==> config.mk <==
export PLATFORM = asap7
export DESIGN_NAME = rr_arbiter_16_flat
export DESIGN_NICKNAME = d
export VERILOG_FILES = /design/src/rtl/rr_arbiter_16_if.sv /design/src/rtl/rr_arbiter_16.sv /design/src/flat_wrapper.sv
export SDC_FILE = /design/constraint.sdc
export NUM_CORES = 1
export LEC_CHECK = 0
export ABC_AREA = 1
export BUFFER_PORTS_ARGS = -buffer_cell BUFx2_ASAP7_75t_R
export CELL_PAD_IN_SITES_DETAIL_PLACEMENT = 1
export CELL_PAD_IN_SITES_GLOBAL_PLACEMENT = 2
export CORE_ASPECT_RATIO = 1.25
export CORE_UTILIZATION = 40
export CORNER = WC
export CTS_CLUSTER_SIZE = 16
export DETAILED_ROUTE_END_ITERATION = 12
export GPL_ROUTABILITY_DRIVEN = 1
export PLACE_DENSITY = 0.86
export SLEW_MARGIN = 0
export SYNTH_ARGS = -nofsm -noshare
export SYNTH_HDL_FRONTEND = slang
export SYNTH_SLANG_ARGS = --single-unit
==> constraint.sdc <==
# times in ps, capacitances in fF
create_clock -name clk -period 1070 [get_ports clk]
set_input_delay 107 -clock clk [delete_from_list [all_inputs] [get_ports clk]]
set_output_delay 107 -clock clk [all_outputs]
set_load 5 [all_outputs]
==> src/rtl/rr_arbiter_16_if.sv <==
// rr_arbiter_16_if: request/grant bundle between the 16 requesters and the
// round-robin arbiter.
//   req[15:0]       requester k asserts bit k
//   done            current owner has finished with the resource
//   grant[15:0]     one-hot grant (all zero when idle)
//   grant_idx[3:0]  binary index of the granted requester, 0 when idle
//   grant_valid     high while a grant is held
//   timeout         one-cycle pulse when a grant is revoked by the hold limit
interface rr_arbiter_16_if;
  logic [15:0] req;
  logic        done;
  logic [15:0] grant;
  logic [3:0]  grant_idx;
  logic        grant_valid;
  logic        timeout;

  modport master (
    output req, done,
    input  grant, grant_idx, grant_valid, timeout
  );

  modport slave (
    input  req, done,
    output grant, grant_idx, grant_valid, timeout
  );
endinterface

==> src/rtl/rr_arbiter_16.sv <==
// rr_arbiter_16: 16-way round-robin arbiter with registered one-hot grant,
// binary grant index and an optional hold timeout.
//   clk      system clock, rising edge
//   rst_n    asynchronous active-low reset
//   bus      rr_arbiter_16_if.slave (req/done in, grant/grant_idx/
//            grant_valid/timeout out)
//
// state | meaning
// IDLE  | no grant held; rotating search of req from ptr
// BUSY  | grant held; waiting for done, withdrawal or hold limit
module rr_arbiter_16 #(
  parameter int unsigned MAX_HOLD = 256,
  parameter int unsigned CNT_W    = 16
) (
  input logic            clk,
  input logic            rst_n,
  rr_arbiter_16_if.slave bus
);

  typedef enum logic {IDLE = 1'b0, BUSY = 1'b1} state_t;

  // Terminal count of the hold counter; unused when MAX_HOLD is 0.
  localparam logic [CNT_W-1:0] HOLD_LAST = CNT_W'((MAX_HOLD == 0) ? 0 : MAX_HOLD - 1);

  state_t             state_q, state_d;
  logic [3:0]         ptr_q, ptr_d;
  logic [CNT_W-1:0]   hold_cnt_q, hold_cnt_d;
  logic [15:0]        grant_q, grant_d;
  logic [3:0]         idx_q, idx_d;
  logic               timeout_q, timeout_d;

  logic               found;
  logic [3:0]         win_idx;
  logic               rel_done, rel_wd, rel_to, release_now;

  // Rotating-priority search: first set bit at or after ptr, wrapping 15->0.
  always_comb begin
    found   = 1'b0;
    win_idx = 4'd0;
    for (int i = 0; i < 16; i++) begin
      if (!found && bus.req[4'(ptr_q + 4'(i))]) begin
        found   = 1'b1;
        win_idx = 4'(ptr_q + 4'(i));
      end
    end
  end

  always_comb begin
    rel_done    = bus.done;
    rel_wd      = ~bus.req[idx_q];
    rel_to      = (MAX_HOLD != 0) && (hold_cnt_q == HOLD_LAST);
    release_now = rel_done | rel_wd | rel_to;
  end

  // State register (outputs are registered alongside the state).
  always_ff @(posedge clk or negedge rst_n) begin
    if (!rst_n) begin
      state_q    <= IDLE;
      ptr_q      <= 4'd0;
      hold_cnt_q <= '0;
      grant_q    <= 16'd0;
      idx_q      <= 4'd0;
      timeout_q  <= 1'b0;
    end else begin
      state_q    <= state_d;
      ptr_q      <= ptr_d;
      hold_cnt_q <= hold_cnt_d;
      grant_q    <= grant_d;
      idx_q      <= idx_d;
      timeout_q  <= timeout_d;
    end
  end

  // Next-state logic.
  always_comb begin
    state_d = state_q;
    case (state_q)
      IDLE:    if (found)       state_d = BUSY;
      BUSY:    if (release_now) state_d = IDLE;
      default:                  state_d = IDLE;
    endcase
  end

  // Output / datapath next values.
  always_comb begin
    ptr_d      = ptr_q;
    hold_cnt_d = hold_cnt_q;
    grant_d    = grant_q;
    idx_d      = idx_q;
    timeout_d  = 1'b0;
    case (state_q)
      IDLE: begin
        if (found) begin
          grant_d    = 16'd1 << win_idx;
          idx_d      = win_idx;
          hold_cnt_d = '0;
        end else begin
          grant_d = 16'd0;
          idx_d   = 4'd0;
        end
      end
      BUSY: begin
        if (release_now) begin
          grant_d   = 16'd0;
          idx_d     = 4'd0;
          ptr_d     = idx_q + 4'd1;
          // A timeout only counts when nothing else ended the grant.
          timeout_d = rel_to & ~rel_done & ~rel_wd;
        end else begin
          hold_cnt_d = hold_cnt_q + 1'b1;
        end
      end
      default: begin
        grant_d = 16'd0;
        idx_d   = 4'd0;
      end
    endcase
  end

  assign bus.grant       = grant_q;
  assign bus.grant_idx   = idx_q;
  assign bus.grant_valid = (state_q == BUSY);
  assign bus.timeout     = timeout_q;

endmodule

==> src/flat_wrapper.sv <==
// flat-port wrapper written by rule: the top's interface ports become plain ports
module rr_arbiter_16_flat 
#(
  parameter int unsigned MAX_HOLD = 256,
  parameter int unsigned CNT_W    = 16
)
  (clk, rst_n, bus_req, bus_done, bus_grant, bus_grant_idx, bus_grant_valid, bus_timeout);
  rr_arbiter_16_if bus_i ();
  input logic clk;
  input logic rst_n;
  input wire logic [$bits(bus_i.req)-1:0] bus_req;
  input wire logic [$bits(bus_i.done)-1:0] bus_done;
  output wire logic [$bits(bus_i.grant)-1:0] bus_grant;
  output wire logic [$bits(bus_i.grant_idx)-1:0] bus_grant_idx;
  output wire logic [$bits(bus_i.grant_valid)-1:0] bus_grant_valid;
  output wire logic [$bits(bus_i.timeout)-1:0] bus_timeout;
  assign bus_i.req = bus_req;
  assign bus_i.done = bus_done;
  assign bus_grant = bus_i.grant;
  assign bus_grant_idx = bus_i.grant_idx;
  assign bus_grant_valid = bus_i.grant_valid;
  assign bus_timeout = bus_i.timeout;
  rr_arbiter_16 #(.MAX_HOLD(MAX_HOLD), .CNT_W(CNT_W)) u_core (.clk(clk), .rst_n(rst_n), .bus(bus_i));
endmodule
==> impl_metrics.toml, run 1 <==
[logic_synthesis]
synthFlopType = "DFFASRHQNx1"
netlist_area_um2 = 76.0
synth_commonest_cells = "94 x INVx1, 82 x NOR2x1, 81 x NAND2x1"
netlist_instances = 646
yosysTopAreaCellShare = 0.209
ys_seq_area_frac = 0.209
synth_most_common_cell = "INVx1"
synth_area_per_cell_um2 = 0.118
synth_largest_area_cell = "DFFASRHQNx1"
yosysUniqueCellTypes = 39
ys_async_sr_fraction = 1.00
ys_ff_latch = 42
yosys_warnings = 1
synthTopCellsByArea = "DFFASRHQNx1 21%, OAI21x1 12%, NOR2x1 9.4%, NAND2x1 9.3%, AOI21x1 7.5%"

[placed_design]
place_congestion = 0.582
placed_area_um2 = 82.5
portBuffers = 40
place_hpwl_um = 1600

[routing]
drtAntennaViolNets = 0
route.m3.wl_um = 1100
wirelength_m2_um = 631
dr.pass1.iters = 3
drc = 0
first_iter_violations = 83
routed_wl_um = 1870
via_per_inst = 6.71
wl_per_cell_um = 2.24
vias = 5619
m4_length_um = 107

[final_layout]
num_antenna_cells = 0
nets = 743
layout-drive-gt1-share = 0.208
final_area_um2 = 83.3
area_growth_pct = 9.55

[sta]
rsz0062_at_grt = "false"
tightest_slew_ps = 186
max_freq_mhz = 993
clock_skew_ps = 7.10
fin_crit_ps = 1007
slew_headroom = 0.420
finalSetupViolCount = 0
finalMaxSlewViolations = 0
period_share = 0.942
finalHoldViolCount = 0
tns_ps = 0

[floorplan]
die_area_um2 = 250
ioPinCount = 41
die_w_um = 14.3
start_util = 0.410
die_y_um = 17.4
row_count = 56
core_um2 = 185

[global_route]
grt-ovfl-total = 0
grtUsageTotal = 0.0926
gr-usage-m4 = 0.00940
busiest_layer = "M3"
m3_usage = 0.233
use_m2 = 0.182
grt_pass1_wl_um = 2930
grt_pass1_vias = 5600
grt_max_degree = 28

[clock_network]
cts_root_buf = "BUFx4"
cts.sinks = 42
cts_tree = "done"
h-tree-depth = 2
clock_latency_ps = 84
post_cts_resized = 0
clockBufferDepth = 2
hold_buffers = 0
cts_setup_buffers = 0
clk_pin_slew_ps = 42
numCtsBuffers = 5

[worst_setup_path]
end_kind = "flip-flop"
required_ps = 1145
start_kind = "flip-flop"
arrival_ps = 1082
worstSetupPathType = "flip-flop to flip-flop"
cp_max_fo = 22
rrSetupSlack_ps = 63

[worst_hold_path]
hold_path.class = "input port to async pin"

[run_status]
status = "completed"

[run]
cap_violations = 0
layout make-up:
class	instances	area [µm²]
clock buffers	5	0.510
clock inverters	3	0.248
fillers	1300	102
inverters	104	4.81
multi-input cells	477	52.8
flip-flops and latches	42	15.9
well taps	112	3.27
tie cells	42	1.84
repair buffers	52	3.91
layer usage:
layer | vias to the layer above | part of all wire
M3 | 225 | 0.59
M1 | 2213 | -
M6 | 0 | 0
M2 | 3157 | 0.34
M4 | 24 | 0.057
M5 | 0 | 0.017
M7 | - | 0
worst max-delay path, stage by stage, from the launching register on:
cell and delay (ps):
DFFASRHQNx1 134, INVx3 86, NOR2x1 63, NOR2x2 55, INVx3 44, AND3x1 33, AO21x1 43, NOR2x1 30
NOR2x1 47, INVx2 41, NOR3x1 39, NAND3x1 58, NOR3x2 57, NAND3x1 63, OAI21x1 28, AOI21x1 61
INVx3 42, NAND3x1 44, OAI21x1 21
path summary, 6_finish.rpt:
path / cells after the start / from / end
worst max-delay path: 18 / u_core.ptr_q[0] / u_core.bus.grant[7]
worst min-delay path: 1 / rst_n / u_core.bus.grant_idx[0]
worst max register to register: 18 / u_core.ptr_q[0] / u_core.bus.grant[7]
worst min register to register: 1 / u_core.hold_cnt_q[4] / u_core.hold_cnt_q[4]
max in group asynchronous: 2 / rst_n / u_core.hold_cnt_q[2]
min in group clk: 3 / bus_done / u_core.bus.timeout
kinds of logic (layout without fill, tap and decap cells):
family | after synthesis | in the layout | share of synthesized area
other | 1 | 42 | 0.000575
AOI/OAI and AO/OA | 194 | 194 | 0.287
and+or+nand+nor | 273 | 273 | 0.386
DFF | 42 | 42 | 0.209
xor gates and xnor gates | 10 | 10 | 0.0211
buffers and inverters | 126 | 164 | 0.0957
per-stage QoR:
| step | util | worst slack (ps) | std cells | hold slack (ps) |
|---|---|---|---|---|
| final | 0.449 | 62.6 | 837 | 29.3 |
| after global routing | 0.449 | 15.6 | 837 | 26.2 |
| after CTS | 0.449 | 58.5 | 837 | 28.0 |
| after detailed placement | 0.445 | 66.0 | 829 | 82.8 |
| after global placement | 0.445 | 79.1 | 829 | 81.2 |
| after floorplan | - | 224 | 687 | 78.8 |
layout by cell type (no fill, tap or decap), types with 2 or more instances in the layout:
cell	n
XNOR2x2	2
NOR2x2	7
TIEHIx1	42
AND2x2	15
OR2x2	2
INVx2	5
AND3x1	12
INVx4	3
NAND2x2	5
NAND3x1	29
OA21x2	29
BUFx4	5
AOI211x1	2
OR4x1	5
NOR3x1	13
OA211x2	3
AO22x1	3
OAI21x1	80
INVx3	4
NOR2x1	82
AO221x1	3
NAND2x1	81
NAND3x2	3
DFFASRHQNx1	42
INVx1	94
XOR2x2	8
OR3x1	13
AOI21x1	49
BUFx2	50
AO21x2	2
AO21x1	22
NOR3x2	5
registers in the layout, summed over array words and instances (netlist names):
name	flops
u_core.hold_cnt_q	16
u_core.ptr_q	4
u_core.bus.grant_valid	1
u_core.bus.grant_idx	4
u_core.bus.timeout	1
u_core.bus.grant	16
Power of run 1 is not shown: default switching activity piles up to over one toggle a cycle in this logic, so the estimate is an artifact.
==> run 2: changes to the inputs <==
- ABC_AREA: 1 -> unset
- clock period: 1070 -> 1065 ps (I/O delays scaled with it)
==> run 2 against run 1 <==
Compared with the run above:
- non-clock buffer count shrank 2
- routed wire length fell by 13%
- synthesized cell count fell by 18%
- highest routed layer unchanged
==> impl_metrics.toml, run 2 <==
[worst_setup_path]
cp_common_cell = "OA211x2"
arrival_ps = 971
cpPeakStageDelay_ps = 176
end_kind = "flip-flop"
worstSetupPathType = "flip-flop to flip-flop"
startpoint = "u_core.ptr_q[1]"
reg2reg_from = "u_core.ptr_q[1]"
required_ps = 1108
cp_max_fo = 15
start_kind = "flip-flop"
cp_slowest_cell = "DFFASRHQNx1"
path_cells = "BUFx3, NAND2x2, OA211x2, OA33x2, OA211x2, OA211x2, AND4x2, OA211x2, OR4x1, OR3x2, OR3x2, OAI22x1"

[sta]
slew_headroom = 0.258
fin_crit_ps = 928
rsz0062_at_grt = "false"
clock_skew_ps = 7.48
worst_hold_slack_ps = 39.1
tightest_slew_ps = 237
tns_ps = 0
period_share = 0.872
setup_ws_ps = 137
max_freq_mhz = 1080
finalMaxSlewViolations = 0
finalSetupViolCount = 0
finalHoldViolCount = 0

[placed_design]
place_hpwl_um = 1360
portBuffers = 40
place_congestion = 0.603
pre_cts_ws_ps = 150

[logic_synthesis]
synth_comb_area_leader = "compound AO/OA/AOI/OAI gates"
synth_most_common_cell = "INVx1"
netlist_area_um2 = 64.3
ys_seq_area_frac = 0.248
yosys_warnings = 1
yosysUniqueCellTypes = 43
synth-xor-area-share = 0.0349
synth_largest_area_cell = "DFFASRHQNx1"
yosysTopAreaCellShare = 0.248
netlist_instances = 527
synthFlopType = "DFFASRHQNx1"
synth-simple-area-share = 0.280
ys_async_sr_fraction = 1.00
synth_commonest_cells = "56 x INVx1, 50 x OA211x2, 46 x NAND2x1"
synth_compound_area_frac = 0.361
synth_area_per_cell_um2 = 0.122
synthTopCellsByArea = "DFFASRHQNx1 25%, OA211x2 9.1%, NAND2x1 6.3%, OR3x1 4.6%, OA21x2 4.4%"
ys_ff_latch = 42
synth_fa_ha_area_frac = 0

[routing]
first_iter_violations = 120
drc = 0
vias = 5266
drtAntennaViolNets = 0
via_per_inst = 7.46
wl_per_cell_um = 2.30
dr.pass1.iters = 4
routed_wl_um = 1620

[global_route]
use_m2 = 0.186
grtUsageTotal = 0.0902
grt_pass1_wl_um = 2520
busiest_layer = "M3"
grt_pass1_vias = 4928
m3_usage = 0.216
grt_max_degree = 28
grt-ovfl-total = 0
gr-usage-m4 = 0.0140

[clock_network]
cts.sinks = 42
cts_root_buf = "BUFx4"
cts_setup_buffers = 0
post_cts_resized = 0
hold_buffers = 0
clockBufferDepth = 2
clock_latency_ps = 83
h-tree-depth = 2
numCtsBuffers = 5
clk_pin_slew_ps = 41
cts_tree = "done"

[worst_hold_path]
hold_path.class = "input port to async pin"

[floorplan]
row_count = 52
die_w_um = 13.3
core_um2 = 158
die_area_um2 = 216
start_util = 0.406
die_y_um = 16.2
ioPinCount = 41

[run_status]
status = "completed"

[final_layout]
final_common_cell = "INVx1"
layout-drive-gt1-share = 0.337
multiInputGateArea_um2 = 43.5
nets = 620
area_growth_pct = 10.9
n_fill_cell = 1116
num_antenna_cells = 0
area.sequential_um2 = 15.9
layout_common_cells = "56 x INVx1, 50 x OA211x2, 48 x BUFx2, 46 x NAND2x1"

[run]
cap_violations = 0
==> run 2: cell types whose count changed after synthesis, moves of 13 or more <==
| cell | previous run | this run |
|---|---|---|
| OAI22x1 | 1 | 18 |
| NAND3x1 | 29 | 4 |
| AOI21x1 | 49 | 8 |
| OA211x2 | 3 | 50 |
| NAND2x1 | 81 | 46 |
| OR3x1 | 13 | 34 |
| OAI21x1 | 80 | 18 |
| NOR2x1 | 82 | 23 |
| INVx1 | 94 | 56 |
| OR2x2 | 2 | 15 |
==> run 2: final cells by class <==
| class | count | share of cell area |
|---|---|---|
| clock buffer | 6 | 0.00818 |
| clock inverter | 2 | 0.00225 |
| inverter | 58 | 0.0364 |
| multi-input combinational | 402 | 0.610 |
| sequential | 42 | 0.223 |
| tap | 104 | 0.0425 |
| tie | 42 | 0.0258 |
| timing repair buffer | 50 | 0.0517 |
==> run 2: cell families after synthesis <==
| family | Yosys count |
|---|---|
| AOI/OAI and AO/OA | 194 |
| xor gates and xnor gates | 14 |
| buffers and inverters | 82 |
| DFF | 42 |
| other | 1 |
| and+or+nand+nor | 194 |
==> run 2: routing by layer <==
layer	vias to the layer above	routed length, µm
M5	0	29
M3	223	907
M6	0	0
M1	2038	-
M4	20	94
M2	2985	592
M7	-	0
==> run 2: through the flow <==
stage                     utilization  instances  instance area, µm²
after floorplan                     -        568                66.1
after global placement          0.445        698                70.5
after detailed placement        0.445        698                70.5
after CTS                       0.450        706                71.3
after global routing            0.450        706                71.3
final                           0.450        706                71.3
==> run 2: critical path, delay by kind of cell, from the launching register on <==
kind,cells,cell delay [ps]
AOI/OAI and AO/OA,6,363
DFF,1,176
and+or+nand+nor,5,265
buffers and inverters,1,79
==> run 2: worst paths after layout <==
path,to,slack [ps],cells past startpoint
worst min register to register,u_core.bus.grant[8],83,1
worst max-delay path,u_core.bus.grant[0],137,12
worst min-delay path,u_core.hold_cnt_q[8],39,1
max in group asynchronous,u_core.bus.grant[7],876,2
worst max register to register,u_core.bus.grant[0],137,12
min in group clk,u_core.bus.grant[8],83,1
Power of run 2 is left out for the same reason.
==> run 3: changes to the inputs <==
--- a/config.mk
+++ b/config.mk
@@ -13,2 +13,3 @@
 export CORNER = WC
+export CTS_BUF_LIST = BUFx16f_ASAP7_75t_R
 export CTS_CLUSTER_SIZE = 16
==> constraint.sdc (replaced) <==
# times in ps, capacitances in fF
create_clock -name clk -period 1065 [get_ports clk]
set_input_delay 53.25 -clock clk [delete_from_list [all_inputs] [get_ports clk]]
set_output_delay 53.25 -clock clk [all_outputs]
set_load 5 [all_outputs]
==> run 3 against run 2 <==
Compared with the run above:
- global-route usage is essentially flat
- clock skew shrank 3.0 ps
- core utilization grew 0.67 points
- worst setup slack gained 4.1 ps
- register-to-register slack gained 4 ps
- highest routed layer unchanged
- final cell count is the same
- count of clock-buffer cells in the layout shrank 1
- cell area grew 1.5%
- fmax grew 0.45%
- via count shrank 0.53%
- routed wire length is the same
==> impl_metrics.toml, run 3 (same netlist as run 2, synthesis figures left out) <==
[sta]
tightest_slew_ps = 234
rsz0062_at_grt = "false"
finalSetupViolCount = 0
period_share = 0.868
clock_skew_ps = 4.53
max_freq_mhz = 1080
finalMaxSlewViolations = 0
finalHoldViolCount = 0
fin_crit_ps = 924
slew_headroom = 0.269
tns_ps = 0

[clock_network]
cts.sinks = 42
post_cts_resized = 0
numCtsBuffers = 5
cts_root_buf = "BUFx16f"
clk_pin_slew_ps = 17
cts_tree = "done"
h-tree-depth = 2
clock_latency_ps = 57
cts_setup_buffers = 0
clockBufferDepth = 2
hold_buffers = 0

[routing]
vias = 5238
first_iter_violations = 150
routed_wl_um = 1620
wl_per_cell_um = 2.30
dr.pass1.iters = 3
via_per_inst = 7.42
drtAntennaViolNets = 0
drc = 0

[placed_design]
placed_area_um2 = 70.5
portBuffers = 40
place_congestion = 0.603
place_hpwl_um = 1360

[final_layout]
layout_common_cells = "57 x INVx1, 50 x OA211x2, 47 x BUFx2, 46 x NAND2x1"
n_fill_cell = 1116
area_growth_pct = 12.5
final_area_um2 = 72.3
final_common_cell = "INVx1"
nets = 620
post-route-util = 0.457
area.sequential_um2 = 15.9
layout-drive-gt1-share = 0.336
multiInputGateArea_um2 = 43.5
num_antenna_cells = 0

[worst_setup_path]
rrSetupSlack_ps = 141
reg2reg_from = "u_core.ptr_q[1]"
end_kind = "flip-flop"
start_kind = "flip-flop"
cp_max_fo = 15
worstSetupPathType = "flip-flop to flip-flop"
r2r_cells = 12
arrival_ps = 939
timing.rr.end = "u_core.bus.grant[0]"
required_ps = 1080

[global_route]
grt_max_degree = 28
grt_pass1_vias = 4928
grt-ovfl-total = 0
grtUsageTotal = 0.0903
grt_pass1_wl_um = 2520

[worst_hold_path]
hold_path.class = "input port to async pin"

[run]
cap_violations = 0

[floorplan]
core_um2 = 158
ioPinCount = 41
die_w_um = 13.3
row_count = 52
die_y_um = 16.2
die_area_um2 = 216
start_util = 0.406

[run_status]
status = "completed"
[run 3: cell count changes in the layout (fill, tap and decap cells not counted), sizes merged]
cell | previous run | this run
BUF | 56 | 55
INV | 60 | 61
[run 3: through the flow]
stage / cells / setup slack, ps / hold WS, ps
6_report: 706 / 141 / 19.6
5_1_grt: 706 / 116 / 25.7
4_1_cts: 706 / 147 / 22.5
3_5_place_dp: 698 / 150 / 83.9
3_3_place_gp: 698 / 163 / 83.6
2_1_floorplan: 568 / 298 / 25.0
[run 3: cell type report]
class / instances / share of cell area
clock buffers: 5 / 0.0222
clock inverters: 3 / 0.00282
inverters: 58 / 0.0359
multi-input cells: 402 / 0.601
flip-flops and latches: 42 / 0.220
well taps: 104 / 0.0419
tie cells: 42 / 0.0254
repair buffers: 50 / 0.0510
[run 3: layer usage]
layer	wire length (µm)	track usage
M5	30	0.0140
M2	590	0.187
M3	907	0.216
M6	0	0
M4	95	0.0140
M7	0	0
[run 3: how the worst max path moves through the flow]
| stage | slack (ps) | start | to | cells past startpoint |
|---|---|---|---|---|
| after global routing | 116 | u_core.ptr_q[0] | u_core.bus.grant[6] | 11 |
| after floorplan | 298 | u_core.ptr_q[2] | u_core.bus.grant[3] | 12 |
| after global placement | 163 | u_core.ptr_q[1] | u_core.bus.grant[3] | 12 |
| after detailed placement | 150 | u_core.ptr_q[1] | u_core.bus.grant[0] | 12 |
| final | 141 | u_core.ptr_q[1] | u_core.bus.grant[0] | 12 |
| after CTS | 147 | u_core.ptr_q[1] | u_core.bus.grant[0] | 12 |
[run 3: worst max-delay path: stages (launching register included)]
cell	delay, ps
DFFASRHQNx1	168
BUFx3	79
NAND2x2	18
OA211x2	66
OA33x2	68
OA211x2	65
OA211x2	68
AND4x2	52
OA211x2	69
OR4x1	58
OR3x2	66
OR3x2	72
OAI22x1	27
Power of run 3 is left out for the same reason.
